--- src/rtl/regfile_pkg.sv ---
// Shared definitions for the context register file: FSM states and default register indices.
// Latency: n/a (types and constants only).
// Backpressure: n/a.
package regfile_pkg;

    // Controller states: normal operation, one-cycle save acknowledge, bulk clear sweep
    typedef enum logic [1:0] {
        IDLE     = 2'd0,
        SAVE_ACK = 2'd1,
        CLEAR    = 2'd2
    } state_e;

    localparam int DEF_ZERO_REG = 31;
    localparam int DEF_FP_REG   = 29;
    localparam int DEF_SAVE_REG = 30;

endpackage

--- src/rtl/regfile_rdport.sv ---
// One combinational read port: zero-register mask plus write/save bypass onto the stored value.
// Latency: 0 cycles, purely combinational from the address and bypass inputs.
// Backpressure: none; the port always answers.
module regfile_rdport #(
    parameter int DATA_W   = 32,
    parameter int ADDR_W   = 5,
    parameter int ZERO_REG = 31,
    parameter int BYPASS   = 1
) (
    input  logic [ADDR_W-1:0] rd_addr_i,
    input  logic [DATA_W-1:0] stored_i,
    input  logic              wr_vld_i,
    input  logic [ADDR_W-1:0] wr_addr_i,
    input  logic [DATA_W-1:0] wr_dat_i,
    input  logic              sv_vld_i,
    input  logic [ADDR_W-1:0] sv_addr_i,
    input  logic [DATA_W-1:0] sv_dat_i,
    output logic [DATA_W-1:0] rd_dat_o
);

    localparam logic [ADDR_W-1:0] ZERO_A = ADDR_W'(ZERO_REG);

    // Pick save data over normal write data over storage; the zero register always reads 0
    always_comb begin
        rd_dat_o = stored_i;
        if (BYPASS != 0 && wr_vld_i && wr_addr_i == rd_addr_i) begin
            rd_dat_o = wr_dat_i;
        end
        if (BYPASS != 0 && sv_vld_i && sv_addr_i == rd_addr_i) begin
            rd_dat_o = sv_dat_i;
        end
        if (rd_addr_i == ZERO_A) begin
            rd_dat_o = '0;
        end
    end

endmodule

--- src/rtl/regfile_ctx.sv ---
// Multi-read-port register file with PC save handshake, sequenced bulk clear and FP/debug taps.
// Latency: reads combinational (with same-cycle bypass), writes and saves commit at the next edge.
// Backpressure: Busy high during the clear sweep, when writes, saves and clear requests are ignored.
module regfile_ctx
    import regfile_pkg::*;
#(
    parameter int DATA_W   = 32,
    parameter int ADDR_W   = 5,
    parameter int NUM_RD   = 2,
    parameter int ZERO_REG = DEF_ZERO_REG,
    parameter int FP_REG   = DEF_FP_REG,
    parameter int SAVE_REG = DEF_SAVE_REG,
    parameter int BYPASS   = 1
) (
    input  logic                     Clock,
    input  logic                     Reset_n,
    input  logic [NUM_RD*ADDR_W-1:0] RdAddr,
    output logic [NUM_RD*DATA_W-1:0] RdData,
    input  logic                     WrEn,
    input  logic [ADDR_W-1:0]        WrAddr,
    input  logic [DATA_W-1:0]        WrData,
    input  logic                     SaveReq,
    input  logic [DATA_W-1:0]        SavePC,
    output logic                     SaveAck,
    input  logic                     ClearReq,
    output logic                     Busy,
    output logic [DATA_W-1:0]        FP,
    input  logic [ADDR_W-1:0]        DbgAddr,
    output logic [DATA_W-1:0]        DbgData
);

    localparam int                DEPTH  = 2 ** ADDR_W;
    localparam logic [ADDR_W-1:0] ZERO_A = ADDR_W'(ZERO_REG);
    localparam logic [ADDR_W-1:0] FP_A   = ADDR_W'(FP_REG);
    localparam logic [ADDR_W-1:0] SAVE_A = ADDR_W'(SAVE_REG);

    logic [DATA_W-1:0] mem_q [DEPTH];
    state_e            state_q;
    logic [ADDR_W-1:0] clr_idx_q;
    logic [ADDR_W-1:0] clr_idx_d;
    logic              busy_q;
    logic              ack_q;

    logic              save_go;
    logic              wr_go;

    // A save only starts from IDLE and loses to a clear request; it overrides a write to the same slot
    assign save_go   = (state_q == IDLE) && !ClearReq && SaveReq;
    assign wr_go     = WrEn && (state_q != CLEAR) && (WrAddr != ZERO_A) &&
                       !(save_go && (WrAddr == SAVE_A));
    assign clr_idx_d = clr_idx_q + 1'b1;

    assign Busy    = busy_q;
    assign SaveAck = ack_q;
    assign DbgData = mem_q[DbgAddr];

    // Storage: clear sweep zeroes one slot per cycle, otherwise normal write and save commit together
    always_ff @(posedge Clock or negedge Reset_n) begin
        if (!Reset_n) begin
            for (int i = 0; i < DEPTH; i++) begin
                mem_q[i] <= '0;
            end
        end else if (state_q == CLEAR) begin
            mem_q[clr_idx_q] <= '0;
        end else begin
            if (wr_go) begin
                mem_q[WrAddr] <= WrData;
            end
            if (save_go) begin
                mem_q[SAVE_A] <= SavePC;
            end
        end
    end

    // Controller FSM with registered Busy and SaveAck
    always_ff @(posedge Clock or negedge Reset_n) begin
        if (!Reset_n) begin
            state_q   <= IDLE;
            clr_idx_q <= '0;
            busy_q    <= 1'b0;
            ack_q     <= 1'b0;
        end else begin
            case (state_q)
                IDLE: begin
                    if (ClearReq) begin
                        state_q   <= CLEAR;
                        clr_idx_q <= '0;
                        busy_q    <= 1'b1;
                    end else if (SaveReq) begin
                        state_q <= SAVE_ACK;
                        ack_q   <= 1'b1;
                    end
                end
                SAVE_ACK: begin
                    state_q <= IDLE;
                    ack_q   <= 1'b0;
                end
                CLEAR: begin
                    clr_idx_q <= clr_idx_d;
                    if (clr_idx_q == '1) begin
                        state_q <= IDLE;
                        busy_q  <= 1'b0;
                    end
                end
                default: begin
                    state_q <= IDLE;
                    busy_q  <= 1'b0;
                    ack_q   <= 1'b0;
                end
            endcase
        end
    end

    // Decode-side read ports
    genvar k;
    generate
        for (k = 0; k < NUM_RD; k++) begin : g_rd
            logic [ADDR_W-1:0] addr;
            assign addr = RdAddr[k*ADDR_W +: ADDR_W];
            regfile_rdport #(
                .DATA_W   (DATA_W),
                .ADDR_W   (ADDR_W),
                .ZERO_REG (ZERO_REG),
                .BYPASS   (BYPASS)
            ) u_rd (
                .rd_addr_i (addr),
                .stored_i  (mem_q[addr]),
                .wr_vld_i  (wr_go),
                .wr_addr_i (WrAddr),
                .wr_dat_i  (WrData),
                .sv_vld_i  (save_go),
                .sv_addr_i (SAVE_A),
                .sv_dat_i  (SavePC),
                .rd_dat_o  (RdData[k*DATA_W +: DATA_W])
            );
        end
    endgenerate

    // Frame-pointer tap follows the same bypass rules as a read port
    regfile_rdport #(
        .DATA_W   (DATA_W),
        .ADDR_W   (ADDR_W),
        .ZERO_REG (ZERO_REG),
        .BYPASS   (BYPASS)
    ) u_fp (
        .rd_addr_i (FP_A),
        .stored_i  (mem_q[FP_A]),
        .wr_vld_i  (wr_go),
        .wr_addr_i (WrAddr),
        .wr_dat_i  (WrData),
        .sv_vld_i  (save_go),
        .sv_addr_i (SAVE_A),
        .sv_dat_i  (SavePC),
        .rd_dat_o  (FP)
    );

endmodule

--- config.mk ---
export PLATFORM = ihp-sg13g2
export DESIGN_NAME = regfile_ctx
export DESIGN_NICKNAME = d
export VERILOG_FILES = /design/src/rtl/regfile_pkg.sv /design/src/rtl/regfile_rdport.sv /design/src/rtl/regfile_ctx.sv
export SDC_FILE = /design/constraint.sdc
export NUM_CORES = 2
export LEC_CHECK = 0
export ABC_AREA = 1
export BUFFER_PORTS_ARGS = -buffer_cell sg13g2_buf_2
export CORE_MARGIN = 20
export CORE_UTILIZATION = 43
export DETAILED_ROUTE_END_ITERATION = 10
export GPL_TIMING_DRIVEN = 1
export PLACE_DENSITY_LB_ADDON = 0.1
export RECOVER_POWER = 25
export SYNTH_ARGS = -nofsm -noshare
export SYNTH_HDL_FRONTEND = slang
export SYNTH_SLANG_ARGS = --single-unit
--- constraint.sdc ---
create_clock -name Clock -period 2.6 [get_ports Clock]
set_input_delay 0.65 -clock Clock [delete_from_list [all_inputs] [get_ports Clock]]
set_output_delay 0.65 -clock Clock [all_outputs]
set_load 0.05 [all_outputs]
==> impl_metrics.ini <==
[sta]
holdWs_ns = 0.2962
fin_crit_sh_pct = 114.4
drv_fanout = 2
finalSetupViolCount = 127
period_needed_ns = 2.975
worst_slew_pin_slew_ns = 0.9012
skew_ns = 0.01744
setup_tns_ns = -17.64
setup_ws_ns = -0.3751
finalHoldViolCount = 0
fmax_mhz = 336.1
finalMaxSlewViolations = 0
maxSlewHeadroom_pct = 64.06
rsz0062_at_grt = yes

[setup_path]
r2r-end = mem_q[68]
cp.required_ns = 1.95
worst-setup-path-type = in2out
end_kind = primary output
worstSetupStartpoint = RdAddr[1]
reg2reg_slack_ns = -0.15
r2r-start = state_q[0]
start_kind = input pin
worstPathMaxFanout = 5
endpoint = RdData[8]
arrival_ns = 2.33
rr_worst_depth = 32

[grt]
grt_overflow_total = 0
grt_use_total_pct = 19.36
grt_max_degree = 17
grt_pass1_wl_mm = 798.4
antenna_found_initial = 6
first_global_vias = 86112

[placed_design]
routabilityCongestion = 0.5951
pre_cts_slack_ns = -0.8749
numPortBuffers = 218
placed_area_sq_um = 161100
hpwl_mm = 468.0

[cells_and_area]
drive_gt1_share_pct = 20.98
final_net_count = 13504
nFillCells = 18630
postLayoutCoreUtil_pct = 55.89
syn2layout_area_growth_pct = 29.27
fin_area_sq_um = 182800
seq_area_sq_um = 50610
multiInputGateArea_sq_um = 70370

[outcome]
status = complete, but fails checks
violations = fanout limit, setup timing

[synth]
synthTopCellsByCount = nand2_1 (2800), o21ai_1 (1811), nor2_1 (1117)
post-synth-top-area-cell = dfrbpq_1
yosysTopAreaCellShare_pct = 35.78
synth_cell_types = 30
synth_ff_type = dfrbpq_1
yosys_register_bits = 1033
synthTopCellsByArea = dfrbpq_1 (36%), nand2_1 (14%), o21ai_1 (12%)
synth_most_common_cell = nand2_1
synthesis.area_sq_um = 141400
yosysWarnings = 1
synth_nets = 11640
yosysSeqAreaShare_pct = 35.78
synth_cells = 11551
synth.avg_cell_area_sq_um = 12.24

[floorplanning]
die_area_sq_um = 376400
die_w_microns = 613.5
well_tap_count = 0
start_util_pct = 43.23
chipHeight_microns = 613.5
rows = 151
ios = 219
core_sq_um = 327100

[detailed_routing]
wl_per_cell_microns = 44.01
dr.pass1.iters = 6
antenna_left = 0
route.detailed.drc = 0
drtIter0Drc = 9307
num_vias = 93388
viasPerCell = 6.957
wl_mm = 590.7

[clock_network]
cts-root-buf = buf_16
cts_buffers = 179
clockBufferDepth = 4
postCtsHoldBufs = 0
cts_tree = done
path_clk_slew_ns = 0.03
clkLatencyLatePin_ns = 0.45
cts.sinks = 1033
h-tree-depth = 5

[min_path]
hold_path_class = reg2reg

[power_and_ir_drop]
power_leakage_nw = 10500
p_per_area_nw_per_um2 = 305.8
peakVddDrop_uv = 64320

[flow_run]
drv_cap = 0
registers in the layout, summed over array words and instances, names as in the netlist:
signal,flops
mem_q,1024
clr_idx_q,5
state_q,2
Busy,1
SaveAck,1
logic make-up after synthesis:
logic type,count (synthesis),synth area share [%]
simple gates,5260,28.87
compound gates,2940,18.95
buf+inv,2308,16.30
flops,1033,35.78
xor+xnor,10,0.1026
placed cells by master, fill, tap and decap left out, types with 7 or more instances in the layout:
master    netlist  routed
buf_2         352     505
buf_16          9     476
buf_4         235     365
buf_1         292    1033
nor2_1       1117     958
nor2_2          6     165
o21ai_1      1811    1811
a21oi_1      1060     887
nor3_1         61      51
buf_8         329     703
nor3_2          0      10
nand2b_2        0       7
a21oi_2         0     173
inv_4          32      34
nand3_1       985     985
nand2_2        81     287
nand2_1      2800    2594
nor2b_1       173     117
a22oi_1        67      67
nor2b_2         0      56
inv_2          19      13
inv_1        1039    1038
dfrbpq_1     1033    1031
and2_1         14      10
metal layers:
layer | global-route usage [%] | wire [microns] | share of wire, % | vias to the layer above
Metal1 | - | - | - | 41623
Metal2 | 42.00 | 243400 | 41 | 44562
Metal3 | 33.21 | 275900 | 47 | 6774
Metal4 | 2.681 | 64950 | 11 | 429
Metal5 | 0.4439 | 6534 | 1.1 | -
stage by stage:
stage / instances / total power, W
6_report: 13423 / 0.05591
5_1_grt: 13417 / 0.05720
4_1_cts: 13351 / 0.05490
3_5_place_dp: 13067 / 0.03840
3_3_place_gp: 13063 / 0.03832
2_1_floorplan: 11551 / 0.03282
final cells by class:
| type | instances | area share (%) |
|---|---|---|
| Multi-Input combinational cell | 8210 | 38.49 |
| Sequential cell | 1033 | 27.68 |
| Clock inverter | 1 | 0.002977 |
| Timing Repair Buffer | 2900 | 25.87 |
| Inverter | 1091 | 3.420 |
| Clock buffer | 182 | 4.516 |
| Antenna cell | 6 | 0.01786 |
what timing repair did:
item	in CTS	in global routing
pin swaps	294	354
setup endpoints to repair	128	128
setup buffers	130	118
resized for setup	1122	578
how the worst min path moves through the flow:
stage | start | endpoint | depth (start not counted)
after floorplan | mem_q[37] | mem_q[37] | 2
final | mem_q[53] | mem_q[53] | 2
after global routing | mem_q[53] | mem_q[53] | 2
after detailed placement | mem_q[40] | mem_q[40] | 2
after global placement | mem_q[59] | mem_q[59] | 2
after CTS | mem_q[40] | mem_q[40] | 2
power by group:
| group | internal (W) | switching [W] | total (W) |
|---|---|---|---|
| registers | 0.0249 | 0.00112 | 0.0260 |
| clock network | 0.0102 | 0.00570 | 0.0159 |
| logic | 0.00531 | 0.00864 | 0.0140 |
| total | 0.0404 | 0.0155 | 0.0559 |
worst max-delay path, cell delays in order:
cell and delay (ns):
buf_16 0.06, buf_16 0.08, buf_16 0.07, nand2_2 0.07, buf_8 0.10, buf_16 0.08, buf_16 0.08, buf_16 0.07
buf_16 0.07, nor2_2 0.07, nor2_2 0.04, nand2_2 0.03, nand3_1 0.27, buf_4 0.17, nand2_2 0.04, nand3_1 0.15
a21oi_2 0.11, buf_8 0.10
Note: power is estimated with default switching activity, not from simulation.
